This run uses the ASAP7 PDK with modified .lib files. The gates' delay, capacitance and power values were changed, so the results differ from those of the original ASAP7. The other PDK files (.lef, .gds, wire RC) are unchanged.

==> config.mk <==
export PLATFORM = asap7
export DESIGN_NAME = pc_fetch_unit
export DESIGN_NICKNAME = d
export VERILOG_FILES = /design/src/rtl/pc_fetch_unit.sv
export SDC_FILE = /design/constraint.sdc
export NUM_CORES = 1
export LEC_CHECK = 0
export ABC_CLOCK_PERIOD_IN_PS = 745
export BC_NLDM_LIB_FILES = /design/modified/asap7sc7p5t_AO_RVT_FF_nldm_211120.lib /design/modified/asap7sc7p5t_INVBUF_RVT_FF_nldm_220122.lib /design/modified/asap7sc7p5t_OA_RVT_FF_nldm_211120.lib /design/modified/asap7sc7p5t_SIMPLE_RVT_FF_nldm_211120.lib /design/modified/asap7sc7p5t_SEQ_RVT_FF_nldm_220123.lib
export BUFFER_PORTS_ARGS = -buffer_cell BUFx3_ASAP7_75t_R
export CORE_AREA = 1 1 17.1 17.3
export CORNER = BC
export DETAILED_ROUTE_END_ITERATION = 10
export DIE_AREA = 0 0 18.1 18.3
export PLACE_DENSITY_LB_ADDON = 0.25
export SLEW_MARGIN = 20
export SYNTH_ARGS = -nofsm -noshare
export SYNTH_HDL_FRONTEND = slang
export SYNTH_SLANG_ARGS = --single-unit
==> constraint.sdc <==
# times in ps, capacitances in fF
create_clock -name clk -period 745 [get_ports clk]
set_input_delay 149 -clock clk [delete_from_list [all_inputs] [get_ports clk]]
set_output_delay 149 -clock clk [all_outputs]
set_load 3 [all_outputs]
==> src/rtl/pc_fetch_unit.sv <==
`default_nettype none
// ============================================================================
// Module      : pc_fetch_unit
// Description : Program counter and next-address select for the IM fetch
//               stage, with a retired-fetch counter and a sticky fault trap.
// Revision    : 1.0 - initial release
// ============================================================================
module pc_fetch_unit #(
    parameter logic [31:0] RESET_PC       = 32'h0000_0000,
    parameter int unsigned IM_DEPTH_WORDS = 64
) (
    input  logic        clk,
    input  logic        rst,
    input  logic        stall,
    input  logic        branch_taken,
    input  logic        jal,
    input  logic        jalr,
    input  logic [31:0] imm,
    input  logic [31:0] rs1_data,
    output logic [31:0] addrIM,
    output logic [31:0] pc_plus4,
    output logic [31:0] inst_count,
    output logic        trap,
    output logic [1:0]  trap_cause,
    output logic [31:0] trap_addr
);

    // Upper bound held in 33 bits so a range ending at 2^32 cannot wrap.
    localparam logic [32:0] c_IM_END = {1'b0, RESET_PC} + (33'(IM_DEPTH_WORDS) << 2);

    localparam logic [1:0] c_CAUSE_NONE      = 2'b00;
    localparam logic [1:0] c_CAUSE_MISALIGN  = 2'b01;
    localparam logic [1:0] c_CAUSE_OUT_RANGE = 2'b10;

    typedef enum logic [0:0] {
        ST_RUN  = 1'b0,
        ST_TRAP = 1'b1
    } state_t;

    state_t      r_state_q,      w_state_d;
    logic [31:0] r_pc_q,         w_pc_d;
    logic [31:0] r_count_q,      w_count_d;
    logic [1:0]  r_cause_q,      w_cause_d;
    logic [31:0] r_taddr_q,      w_taddr_d;

    logic [31:0] w_seq_target;
    logic [31:0] w_rel_target;
    logic [31:0] w_jalr_target;
    logic [31:0] w_candidate;
    logic        w_misaligned;
    logic        w_out_of_range;

    assign w_seq_target  = r_pc_q + 32'd4;
    assign w_rel_target  = r_pc_q + imm;
    assign w_jalr_target = (rs1_data + imm) & ~32'h1;

    always_comb begin
        w_candidate = w_seq_target;
        if (jalr) begin
            w_candidate = w_jalr_target;
        end else if (jal || branch_taken) begin
            w_candidate = w_rel_target;
        end
    end

    assign w_misaligned   = |w_candidate[1:0];
    assign w_out_of_range = (w_candidate < RESET_PC) || ({1'b0, w_candidate} >= c_IM_END);

    always_comb begin
        w_state_d = r_state_q;
        w_pc_d    = r_pc_q;
        w_count_d = r_count_q;
        w_cause_d = r_cause_q;
        w_taddr_d = r_taddr_q;
        case (r_state_q)
            ST_RUN: begin
                if (!stall) begin
                    if (w_misaligned || w_out_of_range) begin
                        // PC stays on the faulting instruction for diagnosis.
                        w_state_d = ST_TRAP;
                        w_cause_d = w_misaligned ? c_CAUSE_MISALIGN : c_CAUSE_OUT_RANGE;
                        w_taddr_d = w_candidate;
                    end else begin
                        w_pc_d    = w_candidate;
                        w_count_d = r_count_q + 32'd1;
                    end
                end
            end
            ST_TRAP: begin
                w_state_d = ST_TRAP;
            end
            default: begin
                w_state_d = ST_RUN;
            end
        endcase
    end

    always_ff @(posedge clk) begin
        if (rst) begin
            r_state_q <= ST_RUN;
            r_pc_q    <= RESET_PC;
            r_count_q <= 32'd0;
            r_cause_q <= c_CAUSE_NONE;
            r_taddr_q <= 32'd0;
        end else begin
            r_state_q <= w_state_d;
            r_pc_q    <= w_pc_d;
            r_count_q <= w_count_d;
            r_cause_q <= w_cause_d;
            r_taddr_q <= w_taddr_d;
        end
    end

    assign addrIM     = r_pc_q;
    assign pc_plus4   = w_seq_target;
    assign inst_count = r_count_q;
    assign trap       = (r_state_q == ST_TRAP);
    assign trap_cause = r_cause_q;
    assign trap_addr  = r_taddr_q;

endmodule
`default_nettype wire

==> asap7_excerpts/config.mk <==
# Excerpt of asap7/config.mk
# The design's config.mk overrides what is set with ?=.
export DONT_USE_CELLS          = *x1p*_ASAP7* *xp*_ASAP7*
export DONT_USE_CELLS          += SDF* ICG*
export PLACE_DENSITY ?= 0.60
export MIN_ROUTING_LAYER       ?= M2
export MIN_CLK_ROUTING_LAYER   ?= M4
export MAX_ROUTING_LAYER       ?= M7
==> asap7_excerpts/tech.lef <==
# Excerpt of asap7/lef/asap7_tech_1x_201209.lef
LAYER M1
  TYPE ROUTING ;
  DIRECTION VERTICAL ;
  PITCH 0.036 ;
  WIDTH 0.018 ;
END M1
LAYER M2
  TYPE ROUTING ;
  DIRECTION HORIZONTAL ;
  WIDTH 0.018 ;
  PITCH 0.045 0.036 ;
END M2
LAYER M3
  TYPE ROUTING ;
  DIRECTION VERTICAL ;
  PITCH 0.036 ;
  WIDTH 0.018 ;
END M3
LAYER M4
  TYPE ROUTING ;
  DIRECTION HORIZONTAL ;
  PITCH 0.048 ;
  WIDTH 0.024 ;
END M4
LAYER M5
  TYPE ROUTING ;
  DIRECTION VERTICAL ;
  PITCH 0.048 ;
  WIDTH 0.024 ;
END M5
LAYER M6
  TYPE ROUTING ;
  DIRECTION HORIZONTAL ;
  PITCH 0.064 ;
  WIDTH 0.032 ;
END M6
LAYER M7
  TYPE ROUTING ;
  DIRECTION VERTICAL ;
  PITCH 0.064 ;
  WIDTH 0.032 ;
  TYPE ROUTING ;
  DIRECTION VERTICAL ;
END M7
# Excerpt of asap7/lef/asap7sc7p5t_28_R_1x_220121a.lef
SITE asap7sc7p5t
  CLASS CORE ;
  SIZE 0.054 BY 0.270 ;
END asap7sc7p5t
==> asap7_excerpts/setRC.tcl <==
# Excerpt of asap7/setRC.tcl
# Resistance in kohm and capacitance in fF, per um of wire. Final timing uses extracted values instead.
set_layer_rc -layer M2 -resistance 4.62311E-02 -capacitance 1.84542E-01
set_layer_rc -layer M3 -resistance 3.63251E-02 -capacitance 1.53955E-01
set_layer_rc -layer M4 -resistance 2.03083E-02 -capacitance 1.89434E-01
set_layer_rc -layer M5 -resistance 1.93005E-02 -capacitance 1.71593E-01
set_layer_rc -layer M6 -resistance 1.18619E-02 -capacitance 1.76146E-01
set_layer_rc -layer M7 -resistance 1.25311E-02 -capacitance 1.47030E-01
set_wire_rc -signal -resistance 3.23151E-02 -capacitance 1.73323E-01
set_wire_rc -clock -resistance 5.13971E-02 -capacitance 1.44549E-01
==> asap7_excerpts/modified/cells.lib <==
/* Modified .lib (not the original ASAP7 values) */
/* An excerpt, not the whole library; the values are the modified ones that the flow read. Cells:
   for some kinds of gate, the type with the most total area after synthesis (run 1). It also covers
   part of the worst setup path after synthesis (run 1). Some of that path's arcs have their delay
   table, with only the index points near the path's slews and loads. Of an arc's conditions, only
   those that set its delay on the path are kept. The other tables are samples, cut to their first
   index points. Units and nominal conditions, the same in each file, are given once. Everything
   else is left out. */
/* /design/modified/asap7sc7p5t_AO_RVT_FF_nldm_211120.lib (modified) */
library (asap7sc7p5t_AO_RVT_FF_nldm_211120) {
  delay_model : table_lookup;
  capacitive_load_unit (1,ff);
  leakage_power_unit : "1pW";
  time_unit : "1ps";
  voltage_unit : "1V";
  nom_voltage : 0.77;
  lu_table_template (delay_template_7x7_x1) {
    variable_1 : input_net_transition;
    variable_2 : total_output_net_capacitance;
  }
  cell (AO21x1_ASAP7_75t_R) {
    area : 0.08748;
    leakage_power () {
      value : 63.9718;
    }
    pin (Y) {
      direction : output;
      function : "(A1 * A2) + (B)";
      max_capacitance : 46.08;
    }
    pin (A1) {
      direction : input;
      capacitance : 0.527007;
    }
    pin (A2) {
      direction : input;
      capacitance : 0.539047;
    }
    pin (B) {
      direction : input;
      capacitance : 0.539294;
    }
  }
  cell (AO221x1_ASAP7_75t_R) {
    area : 0.1458;
    pin (Y) {
      direction : output;
      function : "(A1 * A2) + (B1 * B2) + (C)";
      max_capacitance : 46.08;
      timing () {
        related_pin : "B1";
        timing_sense : positive_unate;
        timing_type : combinational;
        when : "(A1 * !A2 * B2 * !C)";
        cell_fall (delay_template_7x7_x1) {
          index_1 ("10, 20, 40");
          index_2 ("1.44, 2.88, 5.76");
          values ( \
            "19.5461, 23.1957, 29.5443", \
            "21.9438, 25.5938, 31.8836", \
            "25.8506, 29.6244, 36.0397" \
          );
        }
      }
    }
    pin (A1) {
      direction : input;
      capacitance : 0.445738;
    }
    pin (A2) {
      direction : input;
      capacitance : 0.41668;
    }
    pin (B1) {
      direction : input;
      capacitance : 0.48487;
    }
    pin (B2) {
      direction : input;
      capacitance : 0.456948;
    }
    pin (C) {
      direction : input;
      capacitance : 0.45425;
    }
  }
}
/* /design/modified/asap7sc7p5t_INVBUF_RVT_FF_nldm_220122.lib (modified) */
library (asap7sc7p5t_INVBUF_RVT_FF_nldm_211120) {
  lu_table_template (delay_template_7x7_x1) {
    variable_1 : input_net_transition;
    variable_2 : total_output_net_capacitance;
  }
  cell (BUFx2_ASAP7_75t_R) {
    area : 0.0729;
    leakage_power () {
      value : 91.3275;
    }
    pin (Y) {
      direction : output;
      function : "A";
      max_capacitance : 92.16;
      timing () {
        related_pin : "A";
        timing_sense : positive_unate;
        timing_type : combinational;
        cell_fall (delay_template_7x7_x1) {
          index_1 ("5, 10");
          index_2 ("2.88, 5.76");
          values ( \
            "13.2647, 16.5078", \
            "14.6583, 17.8766" \
          );
        }
      }
    }
    pin (A) {
      direction : input;
      capacitance : 0.478945;
    }
  }
  cell (INVx1_ASAP7_75t_R) {
    area : 0.04374;
    leakage_power () {
      value : 47.2935;
    }
    pin (Y) {
      direction : output;
      function : "!A";
      max_capacitance : 46.08;
      timing () {
        related_pin : "A";
        timing_sense : negative_unate;
        timing_type : combinational;
        cell_fall (delay_template_7x7_x1) {
          index_1 ("20, 40");
          index_2 ("0.72, 1.44, 2.88");
          values ( \
            "5.43222, 7.41695, 10.482", \
            "6.82624, 9.50219, 13.6468" \
          );
        }
      }
    }
    pin (A) {
      direction : input;
      capacitance : 0.608507;
    }
  }
}
/* /design/modified/asap7sc7p5t_OA_RVT_FF_nldm_211120.lib (modified) */
library (asap7sc7p5t_OA_RVT_FF_nldm_211120) {
  lu_table_template (delay_template_7x7_x1) {
    variable_1 : input_net_transition;
    variable_2 : total_output_net_capacitance;
  }
  cell (OA211x2_ASAP7_75t_R) {
    area : 0.11664;
    leakage_power () {
      value : 153.818;
    }
    pin (Y) {
      direction : output;
      function : "(A1 * B * C) + (A2 * B * C)";
      max_capacitance : 92.16;
    }
    pin (A1) {
      direction : input;
      capacitance : 0.384228;
    }
    pin (A2) {
      direction : input;
      capacitance : 0.404997;
    }
    pin (B) {
      direction : input;
      capacitance : 0.310282;
    }
    pin (C) {
      direction : input;
      capacitance : 0.317555;
    }
  }
  cell (OA21x2_ASAP7_75t_R) {
    area : 0.10206;
    pin (Y) {
      direction : output;
      function : "(A1 * B) + (A2 * B)";
      max_capacitance : 92.16;
      timing () {
        related_pin : "A2";
        timing_sense : positive_unate;
        timing_type : combinational;
        cell_rise (delay_template_7x7_x1) {
          index_1 ("5, 10");
          index_2 ("1.44, 2.88");
          values ( \
            "10.8022, 12.6051", \
            "11.7807, 13.5834" \
          );
        }
      }
    }
    pin (A1) {
      direction : input;
      capacitance : 0.439033;
    }
    pin (A2) {
      direction : input;
      capacitance : 0.460428;
    }
    pin (B) {
      direction : input;
      capacitance : 0.451788;
    }
  }
}
/* /design/modified/asap7sc7p5t_SIMPLE_RVT_FF_nldm_211120.lib (modified) */
library (asap7sc7p5t_SIMPLE_RVT_FF_nldm_250407) {
  lu_table_template (delay_template_7x7) {
    variable_1 : input_net_transition;
    variable_2 : total_output_net_capacitance;
  }
  power_lut_template (power_template_7x7) {
    variable_1 : input_transition_time;
    variable_2 : total_output_net_capacitance;
  }
  cell (AND2x2_ASAP7_75t_R) {
    area : 0.08748;
    cell_leakage_power : 88.6478;
    leakage_power () {
      value : 88.6478;
    }
    pin (Y) {
      direction : output;
      function : "(A * B)";
      max_capacitance : 92.16;
      timing () {
        related_pin : "B";
        timing_sense : positive_unate;
        timing_type : combinational;
        cell_rise (delay_template_7x7) {
          index_1 ("10, 20");
          index_2 ("1.44, 2.88");
          values ( \
            "11.6854, 13.5108", \
            "13.632, 15.4564" \
          );
        }
      }
      internal_power () {
        related_pin : "B";
        rise_power (power_template_7x7) {
          index_1 ("5, 10, 20");
          index_2 ("1.44, 2.88, 5.76");
          values ( \
            "0.427331, 0.441601, 0.455336", \
            "0.420869, 0.433343, 0.448467", \
            "0.412737, 0.420452, 0.436653" \
          );
        }
      }
    }
    pin (A) {
      direction : input;
      capacitance : 0.424145;
    }
    pin (B) {
      direction : input;
      capacitance : 0.432758;
    }
  }
  cell (FAx1_ASAP7_75t_R) {
    area : 0.20412;
    pin (CON) {
      direction : output;
      function : "(!A * !B) + (!A * !CI) + (!B * !CI)";
      max_capacitance : 46.08;
      timing () {
        related_pin : "CI";
        timing_sense : negative_unate;
        timing_type : combinational;
        when : "(!A * B)";
        cell_rise (delay_template_7x7) {
          index_1 ("5, 10, 20");
          index_2 ("1.44, 2.88");
          values ( \
            "10.4142, 14.9569", \
            "11.2845, 15.8599", \
            "13.123, 17.7031" \
          );
        }
      }
    }
    pin (SN) {
      direction : output;
      function : "(A * B * !CI) + (A * !B * CI) + (!A * B * CI) + (!A * !B * !CI)";
      max_capacitance : 46.08;
    }
    pin (A) {
      direction : input;
      capacitance : 1.73679;
    }
    pin (B) {
      direction : input;
      capacitance : 1.90568;
    }
    pin (CI) {
      direction : input;
      capacitance : 1.4036;
    }
  }
  cell (MAJx2_ASAP7_75t_R) {
    area : 0.13122;
    cell_leakage_power : 109.878;
    leakage_power () {
      value : 109.878;
    }
    pin (Y) {
      direction : output;
      function : "(A * B) + (A * C) + (B * C)";
      max_capacitance : 92.16;
    }
    pin (A) {
      direction : input;
      capacitance : 0.561076;
    }
    pin (B) {
      direction : input;
      capacitance : 1.06309;
    }
    pin (C) {
      direction : input;
      capacitance : 0.915501;
    }
  }
  cell (NAND2x1_ASAP7_75t_R) {
    area : 0.08748;
    cell_leakage_power : 102.232;
    leakage_power () {
      value : 102.232;
    }
    pin (Y) {
      direction : output;
      function : "(!A) + (!B)";
      max_capacitance : 46.08;
      timing () {
        related_pin : "A";
        timing_sense : negative_unate;
        timing_type : combinational;
        cell_rise (delay_template_7x7) {
          index_1 ("5, 10, 20");
          index_2 ("0.72, 1.44, 2.88");
          values ( \
            "7.21209, 9.0742, 12.6938", \
            "8.7364, 10.6096, 14.2539", \
            "11.4337, 13.6625, 17.4505" \
          );
        }
      }
    }
    pin (A) {
      direction : input;
      capacitance : 0.938713;
    }
    pin (B) {
      direction : input;
      capacitance : 0.940078;
    }
  }
  cell (NOR2x1_ASAP7_75t_R) {
    area : 0.08748;
    cell_leakage_power : 49.084;
    leakage_power () {
      value : 49.084;
    }
    pin (Y) {
      direction : output;
      function : "(!A * !B)";
      max_capacitance : 46.08;
      timing () {
        related_pin : "A";
        timing_sense : negative_unate;
        timing_type : combinational;
        cell_rise (delay_template_7x7) {
          index_1 ("5, 10");
          index_2 ("0.72, 1.44, 2.88");
          values ( \
            "4.46188, 5.70414, 8.13384", \
            "5.26333, 6.54524, 8.9871" \
          );
        }
      }
    }
    pin (A) {
      direction : input;
      capacitance : 0.806186;
    }
    pin (B) {
      direction : input;
      capacitance : 0.817101;
    }
  }
  cell (OR3x1_ASAP7_75t_R) {
    area : 0.08748;
    cell_leakage_power : 88.0961;
    leakage_power () {
      value : 88.0961;
    }
    pin (Y) {
      direction : output;
      function : "(A) + (B) + (C)";
      max_capacitance : 46.08;
      timing () {
        related_pin : "A";
        timing_sense : positive_unate;
        timing_type : combinational;
        cell_rise (delay_template_7x7) {
          index_1 ("5, 10, 20");
          index_2 ("0.72, 1.44");
          values ( \
            "6.59045, 7.96363", \
            "7.51885, 8.89376", \
            "8.78698, 10.1817" \
          );
        }
      }
    }
    pin (A) {
      direction : input;
      capacitance : 0.588326;
    }
    pin (B) {
      direction : input;
      capacitance : 0.551868;
    }
    pin (C) {
      direction : input;
      capacitance : 0.581641;
    }
  }
  cell (XNOR2x2_ASAP7_75t_R) {
    area : 0.16038;
    cell_leakage_power : 233.091;
    leakage_power () {
      value : 233.091;
    }
    pin (Y) {
      direction : output;
      function : "(A * B) + (!A * !B)";
      max_capacitance : 92.16;
      timing () {
        related_pin : "A";
        timing_sense : non_unate;
        timing_type : combinational;
        cell_rise (delay_template_7x7) {
          index_1 ("10, 20");
          index_2 ("1.44, 2.88");
          values ( \
            "13.5722, 14.9814", \
            "14.826, 16.2333" \
          );
        }
      }
      internal_power () {
        related_pin : "B";
        rise_power (power_template_7x7) {
          index_1 ("5, 10, 20");
          index_2 ("1.44, 2.88, 5.76");
          values ( \
            "0.973758, 0.989125, 1.00217", \
            "0.964455, 0.978903, 0.992742", \
            "0.958816, 0.973552, 0.987521" \
          );
        }
      }
    }
    pin (A) {
      direction : input;
      capacitance : 1.12553;
    }
    pin (B) {
      direction : input;
      capacitance : 1.05491;
    }
  }
}
/* /design/modified/asap7sc7p5t_SEQ_RVT_FF_nldm_220123.lib (modified) */
library (asap7sc7p5t_SEQ_RVT_FF_nldm_220123) {
  lu_table_template (delay_template_7x7) {
    variable_1 : input_net_transition;
    variable_2 : total_output_net_capacitance;
  }
  power_lut_template (passive_power_template_7x1) {
    variable_1 : input_transition_time;
  }
  cell (DFFHQNx1_ASAP7_75t_R) {
    area : 0.2916;
    leakage_power () {
      value : 135.628;
    }
    pin (QN) {
      direction : output;
      function : "IQN";
      max_capacitance : 46.08;
      timing () {
        related_pin : "CLK";
        timing_sense : non_unate;
        timing_type : rising_edge;
        cell_rise (delay_template_7x7) {
          index_1 ("5, 10, 20");
          index_2 ("0.72, 1.44, 2.88");
          values ( \
            "25.9913, 28.5564, 32.7503", \
            "27.2024, 29.7369, 33.9356", \
            "29.1766, 31.7433, 35.9364" \
          );
        }
      }
    }
    pin (CLK) {
      direction : input;
      capacitance : 0.407168;
      internal_power () {
        when : "(!D * !QN)";
        fall_power (passive_power_template_7x1) {
          index_1 ("5, 10");
          values ( \
            "0.525555, 0.521313" \
          );
        }
      }
    }
    pin (D) {
      direction : input;
      capacitance : 0.484653;
    }
    ff (IQN,IQNN) {
      clocked_on : "CLK";
      next_state : "!D";
    }
  }
}
The following results are with the modified .lib, not the original.
# Cells and area after synthesis (run 1), for the excerpt's cell types

Instances and area:

| cell                          | number | total area (µm²) |
|---|---|---|
| DFFHQNx1                      | 99     | 28.868 |
| XNOR2x2                       | 79     | 12.670 |
| AND2x2                        | 129    | 11.285 |
| AO21x1                        | 88     | 7.698 |
| BUFx2                         | 91     | 6.634 |
| INVx1                         | 132    | 5.774 |
| MAJx2                         | 43     | 5.642 |
| OA211x2                       | 48     | 5.599 |
| NAND2x1                       | 61     | 5.336 |
| OR3x1                         | 59     | 5.161 |
| OA21x2                        | 47     | 4.797 |
| NOR2x1                        | 45     | 3.937 |
| AO221x1                       | 16     | 2.333 |
| FAx1                          | 2      | 0.408 |
| types not in the excerpt (32) | 443    | 53.436 |
| all cells                     | 1382   | 159.578 |

# Cell delays on the worst setup path before layout (run 1)

OpenSTA, ideal clock, no wires.

Path kind: input to register
Input arrival: 149.0 ps

Arc by arc:

| cell    | timing arc | transitions  | slew at the input (ps) | output load (fF) | arc delay (ps) | arrival at the output (ps) |
|---|---|---|---|---|---|---|
| AND2x2  | B to Y     | fall to fall | 0.0                    | 1.40             | 8.9            | 157.9 |
| FAx1    | CI to CON  | fall to rise | 5.4                    | 1.73             | 11.4           | 169.3 |
| INVx1   | A to Y     | rise to fall | 22.1                   | 1.06             | 6.6            | 175.9 |
| MAJx2   | B to Y     | fall to fall | 7.8                    | 0.92             | 12.3           | 188.2 |
| MAJx2   | C to Y     | fall to fall | 4.5                    | 1.49             | 11.7           | 199.8 |
| AO21x1  | A2 to Y    | fall to fall | 5.4                    | 0.48             | 11.1           | 210.9 |
| BUFx2   | A to Y     | fall to fall | 5.2                    | 4.82             | 15.5           | 226.4 |
| AO21x1  | A1 to Y    | fall to fall | 12.8                   | 0.48             | 13.6           | 240.0 |
| BUFx2   | A to Y     | fall to fall | 5.3                    | 4.87             | 15.6           | 255.6 |
| AO221x1 | B1 to Y    | fall to fall | 12.9                   | 1.56             | 20.6           | 276.2 |
| XNOR2x2 | A to Y     | fall to rise | 11.1                   | 0.54             | 12.8           | 289.0 |
| AO21x1  | A2 to Y    | rise to rise | 3.9                    | 1.21             | 11.7           | 300.7 |
| AND5x1  | D to Y     | rise to rise | 9.0                    | 0.78             | 21.7           | 322.4 |
| AND5x2  | D to Y     | rise to rise | 9.2                    | 6.78             | 27.9           | 350.3 |
| AO21x1  | A2 to Y    | rise to rise | 20.2                   | 1.92             | 16.9           | 367.2 |
| BUFx2   | A to Y     | rise to rise | 12.8                   | 6.44             | 19.1           | 386.3 |
| AND2x2  | B to Y     | rise to rise | 18.7                   | 0.46             | 12.1           | 398.4 |
| OA21x2  | A2 to Y    | rise to rise | 4.3                    | 0.48             | 9.5            | 407.9 |

Arrival time: 407.9 ps
Data required time: 733.6 ps
Slack: 325.7 ps

The following results are with the modified .lib, not the original.
==> summary.md, run 1 <==
| Metric | Value |
|---|---|
| Top-area cell type share of the netlist area | roughly 18% |
| Mapped Area | around 160 sq um |
| Outcome | finished, final reports clean |
| Clk Latency, worst-skew pair | between 40 and 50 ps |
| XOR/XNOR share of the synthesized area | 12.0% |
| Vias per cell | about 8.3 |
| Synth area leader | DFFHQNx1 |
| Most frequent cells after synthesis | 132 x INVx1, 129 x AND2x2, 120 x AND3x1, 99 x DFFHQNx1, 91 x BUFx2 |
| Post-synthesis adder-cell area fraction | under 10% |
| RSZ-0062 raised after global routing | no |
| CTS tree | done |
| Post-synth ARST share | 0% |
| IO Port Bufs | 200 |
| Slew @ Worst Pin | a little under 200 ps |
| Number of placed I/O pins | 201 |
| # nets final | about 1600 |
| Root buf cell | BUFx4 |
| Synthesized Nets | 1454 |
| Vias in the first global route | between 10000 and 15000 |
| Fraction of layout cells with a size suffix above 1 | a little under half |
| First-pass GRT wire length | approximately 6100 um |
| Final period util | around 63% |
| Area fraction in compound gates after synthesis | 27.2% |
| Final ANT Viol Nets | 0 |
| Worst vdd ir | 1.44 mV |
| Seq/Total Area, Yosys | about 18% |
| Yosys reg bits | a little under 100 |
| WL/cell | roughly 2.5 um |
| Starting Density | a little over 60% |
| Diodes inserted | 0 |
| Largest net degree at the start of global routing | approximately 60 |
| Final slew viol count | 0 |
| Clock Skew | between 3 and 4 ps |
| Pre-CTS setup slack | 246 ps |
| Hold Crit Depth | 1 |
| Synth Flop Type | DFFHQNx1 |
| RePlAce Congestion | 0.651 |
| Largest family of logic cells by synthesized area | simple AND/OR/NAND/NOR gates |
| CTS H-tree depth | 3 |
| Final hold violation count | 0 |
| P_leak | roughly 140 nW |
| Iteration count of the initial detailed-routing pass | 4 |
| Vert. Die Dim | 18.3 um |
| Post-synthesis simple-gate area fraction | 30.6% |
| Ranking of synthesized cells by area | DFFHQNx1 18%, XNOR2x2 7.9%, AND2x2 7.1% |
| Final WL | about 4000 um |
| GR Util All Layers | between 10% and 20% |
| Chip width | 18.1 um |
| Drt initial violations | 300 |
| Syn Inst Count | between 1000 and 1500 |
| Fillers | 1454 |
| Setup TNS | 0 ps |
| Buffer count from post-CTS setup fixing | 0 |
| Kind of critical path | primary input to register |
| Most numerous cell in the Yosys netlist | INVx1 |
| Critical Path Source Type | primary input |
| YS warnings | 1 |
| Slew HR | 38.0% |
| Count of cell types in the netlist | 46 |
| Crit end category | register |
| Worst EP required | ~780 ps |
| # DRC | 0 |
| Cts hold-fix bufs | 0 |
| PostCTS Resize Cnt | 0 |
| Final HPWL DP | 3250 um |
| Area of the die | between 300 and 400 sq um |
| Final setup violation count | 0 |
| Cell row count | 60 |
| Fmax achieved | 2130 MHz |
| Hold WC Path Type | register to register |
| Syn Area/Cell | between 0.1 and 0.15 sq um |
| Clock-pin slew on the worst setup and hold paths | roughly 19 ps |
| Layout area overhead | 10.5% |
| Grt total ovfl | 0 |
| Placeable core area | 260 sq um |
| WP data arrival | about 510 ps |
| Power per cell area | 2610 nW/um^2 |
| Worst r2r path cells | 13 |
| Minimum clock period | 469 ps |
| PnR worst setup slack | 276 ps |
| Routed via count | between 10000 and 15000 |
| Bufs on Longest Clock Path | 2 |
| CP max FO | 37 |
| Clock buffer count from CTS | 9 |
| Sink Count | 99 |
| # Max-Cap Violations | 0 |
[worst paths after layout]
kind	to	startpoint	slack, ps
worst min-delay path	trap$_SDFF_PP0_	trap$_SDFF_PP0_	33
worst min register to register	trap$_SDFF_PP0_	trap$_SDFF_PP0_	33
worst max register to register	inst_count[24]$_SDFFE_PP0P_	addrIM[2]$_SDFFE_PP0P_	379
worst max-delay path	trap_addr[29]$_SDFFE_PP0P_	jalr	276
[layout make-up]
class | instances | area, sq um | share of cell area [%]
timing repair buffer | 203 | 18.3 | 10.4
tap | 120 | 3.50 | 1.98
inverter | 133 | 5.83 | 3.31
clock buffer | 9 | 0.919 | 0.521
clock inverter | 7 | 1.63 | 0.926
sequential | 99 | 28.9 | 16.4
multi-input combinational | 1051 | 117 | 66.5
[critical path: stages]
cell	delay (ps)
BUFx3	23
INVx1	50
NAND2x1	61
OA21x2	20
AND5x1	21
AND5x1	22
AND5x2	29
AO21x1	60
AND2x2	20
OA21x2	10
[stage by stage]
step | instances | hold slack [ps] | total power, mW | area [sq um] | utilization, %
CTS | 1622 | 32.9 | 0.457 | 176 | 67.9
finish | 1622 | 33.3 | 0.459 | 176 | 67.9
floorplan | 1382 | 30.0 | 0.300 | 160 | -
detailed placement | 1606 | 32.9 | 0.342 | 174 | 66.9
global route | 1622 | 34.4 | 0.471 | 176 | 67.9
global placement | 1603 | 31.1 | 0.339 | 173 | 66.6
[state kept, by name, indices dropped and copies added (netlist names)]
name and cells:
trap_addr 32, addrIM 32, trap 1, trap_cause 2, inst_count 32
[power by group]
| part | internal (mW) | switching [mW] | leakage (nW) |
|---|---|---|---|
| logic | 0.0915 | 0.0959 | 126 |
| clock network | 0.0429 | 0.0775 | 1.86 |
| registers | 0.149 | 0.00227 | 14.6 |
[layer usage]
metal | GRT usage, % | vias to the layer above | routed length (um)
M7 | 0.0168 | - | 0
M6 | 0.0189 | 0 | 6
M5 | 3.53 | 2 | 127
M4 | 3.78 | 143 | 549
M3 | 27.2 | 1046 | 1870
M2 | 34.6 | 7198 | 1450
M1 | - | 5039 | -
[placed cells by master, fill, tap and decap left out, types with 4 or more instances in the layout]
| cell type | netlist | layout |
|---|---|---|
| AND3x1 | 120 | 120 |
| AND4x1 | 25 | 25 |
| OR3x1 | 59 | 59 |
| BUFx3 | 3 | 200 |
| OR5x1 | 6 | 6 |
| AND5x1 | 4 | 4 |
| AO22x1 | 15 | 15 |
| AO21x2 | 9 | 9 |
| AOI22x1 | 7 | 7 |
| OR2x2 | 51 | 51 |
| OAI21x1 | 33 | 33 |
| OA22x2 | 4 | 4 |
| AO211x2 | 9 | 9 |
| AO21x1 | 88 | 88 |
| OA31x2 | 4 | 4 |
| INVx1 | 132 | 132 |
| OA211x2 | 48 | 48 |
| AOI221x1 | 6 | 6 |
| AOI21x1 | 25 | 25 |
| OR4x1 | 20 | 20 |
| AO32x1 | 7 | 7 |
| DFFHQNx1 | 99 | 99 |
| OA21x2 | 47 | 47 |
| XNOR2x2 | 79 | 79 |
| NOR3x1 | 7 | 7 |
| AO221x1 | 16 | 16 |
| BUFx4 | 0 | 9 |
| MAJx2 | 43 | 43 |
| AOI211x1 | 25 | 25 |
| AND2x2 | 129 | 129 |
| NAND2x1 | 61 | 61 |
| AO31x2 | 5 | 5 |
| XOR2x2 | 39 | 39 |
| NOR2x1 | 45 | 45 |
[cell families (layout without fill, tap and decap cells)]
| logic type | after synthesis | after routing |
|---|---|---|
| buf+inv | 232 | 352 |
| fa+ha+maj | 45 | 45 |
| xor+xnor | 119 | 119 |
| flops | 99 | 99 |
| simple gates | 533 | 533 |
| compound gates | 354 | 354 |
Power figures use the tool's default switching activity.
==> run 2: changes to the inputs <==
--- a/config.mk
+++ b/config.mk
@@ -5,13 +5,14 @@
 export SDC_FILE = /design/constraint.sdc
 export NUM_CORES = 1
 export LEC_CHECK = 0
-export ABC_CLOCK_PERIOD_IN_PS = 745
+export ABC_AREA = 1
+export ABC_CLOCK_PERIOD_IN_PS = 460
 export BC_NLDM_LIB_FILES = /design/modified/asap7sc7p5t_AO_RVT_FF_nldm_211120.lib /design/modified/asap7sc7p5t_INVBUF_RVT_FF_nldm_220122.lib /design/modified/asap7sc7p5t_OA_RVT_FF_nldm_211120.lib /design/modified/asap7sc7p5t_SIMPLE_RVT_FF_nldm_211120.lib /design/modified/asap7sc7p5t_SEQ_RVT_FF_nldm_220123.lib
 export BUFFER_PORTS_ARGS = -buffer_cell BUFx3_ASAP7_75t_R
-export CORE_AREA = 1 1 17.1 17.3
+export CORE_AREA = 1 1 18.9 19.1
 export CORNER = BC
 export DETAILED_ROUTE_END_ITERATION = 10
-export DIE_AREA = 0 0 18.1 18.3
+export DIE_AREA = 0 0 19.9 20.1
 export PLACE_DENSITY_LB_ADDON = 0.25
 export SLEW_MARGIN = 20
 export SYNTH_ARGS = -nofsm -noshare
==> constraint.sdc (replaced) <==
# times in ps, capacitances in fF
create_clock -name clk -period 460 [get_ports clk]
set_input_delay 92 -clock clk [delete_from_list [all_inputs] [get_ports clk]]
set_output_delay 92 -clock clk [all_outputs]
set_load 3 [all_outputs]
The following results are with the modified .lib, not the original.
==> run 2 against run 1 <==
Die area increased by 21%. Setup slack worse by 120 ps. Sequential power increased by 62%. Hold slack got worse by 4.0 ps. Synthesized area up 19%. Cell count up 26%. Combinational power increased by 77%. Core utilization shrank 2.7 points. Sequential cell count unchanged. Largest cell class unchanged. Highest routed layer is now M5.
==> summary.md, run 2 <==
| Metric | Value |
|---|---|
| Outcome | finished, final reports clean |
| Clock Power Share | 25.5% |
| Clock buffer count from CTS | 9 |
| Seq/Total Area, Yosys | 15.3% |
| Final Total Pwr | between 700 and 800 uW |
| WL M3 | about 2000 um |
| IO Port Bufs | 200 |
| Kind of critical path | primary input to register |
| Critical Path Source Type | primary input |
| Worst EP required | 497 ps |
| Vias per cell | around 7 |
| Grt total ovfl | 0 |
| Internal power | around 450 uW |
| R2r setup slk | roughly 160 ps |
| Net Sw Frac | 41.5% |
| Seq pwr share | 31.6% |
| Fin area | 207 sq um |
| Post-synth ARST share | 0% |
| First-pass GRT wire length | between 6000 and 7000 um |
| Slew HR | 38.7% |
| RSZ-0062 raised after global routing | no |
| Largest net degree at the start of global routing | 53 |
| Mapped Area | 189 sq um |
| Iteration count of the initial detailed-routing pass | 4 |
| Root buf cell | BUFx4 |
| CP max FO | 25 |
| Final hold violation count | 0 |
| Sink Count | roughly 100 |
| Final slew viol count | 0 |
| Sequential cell area | roughly 29 sq um |
| Synthesized Nets | 1819 |
| Most frequent cells after synthesis | 426 x NOR2x1, 311 x INVx1, 241 x OAI21x1, 106 x NAND2x1, 99 x DFFHQNx1 |
| Capturing point of the worst reg2reg path | addrIM[27]$_SDFFE_PP0P_ |
| Worst r2r path cells | 17 |
| Comb pwr share | between 40% and 50% |
| Most numerous cell in the Yosys netlist | NOR2x1 |
| Area of the die | 400 sq um |
| Syn Area/Cell | roughly 0.11 sq um |
| Syn Inst Count | 1747 |
| Crit end category | register |
| Layout area overhead | 9.62% |
| Power per cell area | between 3000 and 4000 nW/um^2 |
| Slew @ Worst Pin | 196 ps |
| YS warnings | 1 |
| Yosys reg bits | a little under 100 |
| Synth Flop Type | DFFHQNx1 |
| Setup TNS | 0 ps |
| P_leak | 156 nW |
| Vias in the first global route | roughly 13000 |
| Vert. Die Dim | roughly 20 um |
| Hold WC Path Type | register to register |
| WP data arrival | between 300 and 400 ps |
| Area of the multi-input gates | 140 sq um |
| Bufs on Longest Clock Path | 2 |
| Fraction of layout cells with a size suffix above 1 | a little over a quarter |
| Switching power total | 321 uW |
| Fmax achieved | approximately 3300 MHz |
| Final HPWL DP | roughly 3700 um |
| Count of cell types in the netlist | 39 |
| Routed via count | about 14000 |
| GR Util All Layers | about an eighth |
| Clock Skew | around 4.6 ps |
| Most common cell after layout, fill and taps aside | NOR2x1 |
| Diodes inserted | 0 |
| Final ANT Viol Nets | 0 |
| Most frequent cells in the layout | 426 x NOR2x1, 310 x INVx1, 241 x OAI21x1 |
| Minimum clock period | ~310 ps |
| Clk Latency, worst-skew pair | between 40 and 50 ps |
| Synth area leader | NOR2x1 |
| Worst Setup SP | imm[0] |
| # DRC | 0 |
| Starting Density | approximately three fifths |
| Number of placed I/O pins | between 200 and 250 |
| Cell row count | 66 |
| RePlAce Congestion | roughly 0.62 |
| Final WL | between 4000 and 5000 um |
| Top-area cell type share of the netlist area | between 15 and 20% |
| # nets final | around 2000 |
| Placeable core area | roughly 320 sq um |
| CTS tree | done |
| WL/cell | a little over 2 um |
| Cts hold-fix bufs | 0 |
| Ranking of synthesized cells by area | NOR2x1 20%, DFFHQNx1 15%, OAI21x1 15% |
| M4 wire len | approximately 440 um |
| Placement Cell Area | 205 sq um |
| WL M2 | between 1500 and 2000 um |
| Final Util | ~65% |
| Drt initial violations | approximately 250 |
| Worst vdd ir | 2.55 mV |
| Final period util | between 60% and 70% |
| Hold slack | between 20 and 30 ps |
| Chip width | roughly 20 um |
| Clock-pin slew on the worst setup and hold paths | roughly 18 ps |
| Buffer count from post-CTS setup fixing | 0 |
| # Max-Cap Violations | 0 |
| Final setup violation count | 0 |
| CTS H-tree depth | 3 |
| PostCTS Resize Cnt | 0 |
| Fillers | around 1800 |
| Setup crit end | addrIM[27]$_SDFFE_PP0P_ |
| R2r startpoint | addrIM[2]$_SDFFE_PP0P_ |
run 2: kinds of logic (layout without fill, tap and decap cells):
group | Yosys count | after routing | synth area share (%)
compound gates | 361 | 361 | 22.0
xor+xnor | 113 | 113 | 9.62
fa+ha+maj | 15 | 15 | 1.12
buf+inv | 385 | 544 | 10.7
flops | 99 | 99 | 15.3
simple gates | 774 | 774 | 41.2
run 2: metal layers:
layer  global-route usage [%]  part of all wire [%]
M7                          0                     0
M6                          0                     0
M5                       3.41                   3.7
M4                       2.91                    10
M3                       26.1                    49
M2                       29.9                    37
run 2: power by group through the flow:
stage	Sequential, mW	Clock, mW	Combinational [mW]
after floorplan	0.253	0	0.261
after global placement	0.253	0	0.328
after detailed placement	0.253	0	0.331
after CTS	0.244	0.199	0.332
after global routing	0.244	0.210	0.348
final	0.244	0.197	0.332
run 2: critical path: stages:
cell and delay (ps):
BUFx3 10, NAND2x1 10, INVx1 7, FAx1 10
NOR2x1 9, OAI21x1 14, NOR2x1 8, NOR2x1 7
NOR2x1 9, OAI21x1 7, AND3x1 13, NOR2x1 4
AND2x2 12, OAI21x1 10, NOR2x1 6, INVx1 7
NOR3x2 12, NAND3x2 37, BUFx6f 23, AND3x4 17
run 2: how the worst min path moves through the flow:
stage | cells after the start | start | end | slack [ps]
after CTS | 2 | inst_count[31]$_SDFFE_PP0P_ | inst_count[31]$_SDFFE_PP0P_ | 29
after global routing | 2 | inst_count[18]$_SDFFE_PP0P_ | inst_count[18]$_SDFFE_PP0P_ | 30
after global placement | 2 | inst_count[29]$_SDFFE_PP0P_ | inst_count[29]$_SDFFE_PP0P_ | 29
after floorplan | 2 | inst_count[14]$_SDFFE_PP0P_ | inst_count[14]$_SDFFE_PP0P_ | 28
after detailed placement | 2 | inst_count[31]$_SDFFE_PP0P_ | inst_count[31]$_SDFFE_PP0P_ | 29
final | 2 | inst_count[29]$_SDFFE_PP0P_ | inst_count[29]$_SDFFE_PP0P_ | 29
run 2: final cells by class:
class / count / area share (%)
Multi-Input combinational cell: 1263 / 67.5
Tap cell: 132 / 1.86
Sequential cell: 99 / 13.9
Clock buffer: 10 / 0.597
Clock inverter: 6 / 0.485
Timing Repair Buffer: 209 / 8.84
Inverter: 319 / 6.79
run 2: through the flow:
stage               setup WS (ps)  instances
floorplan                     169       1747
global placement              113       2022
detailed placement            111       2022
CTS                           154       2038
global route                  145       2038
finish                        153       2038
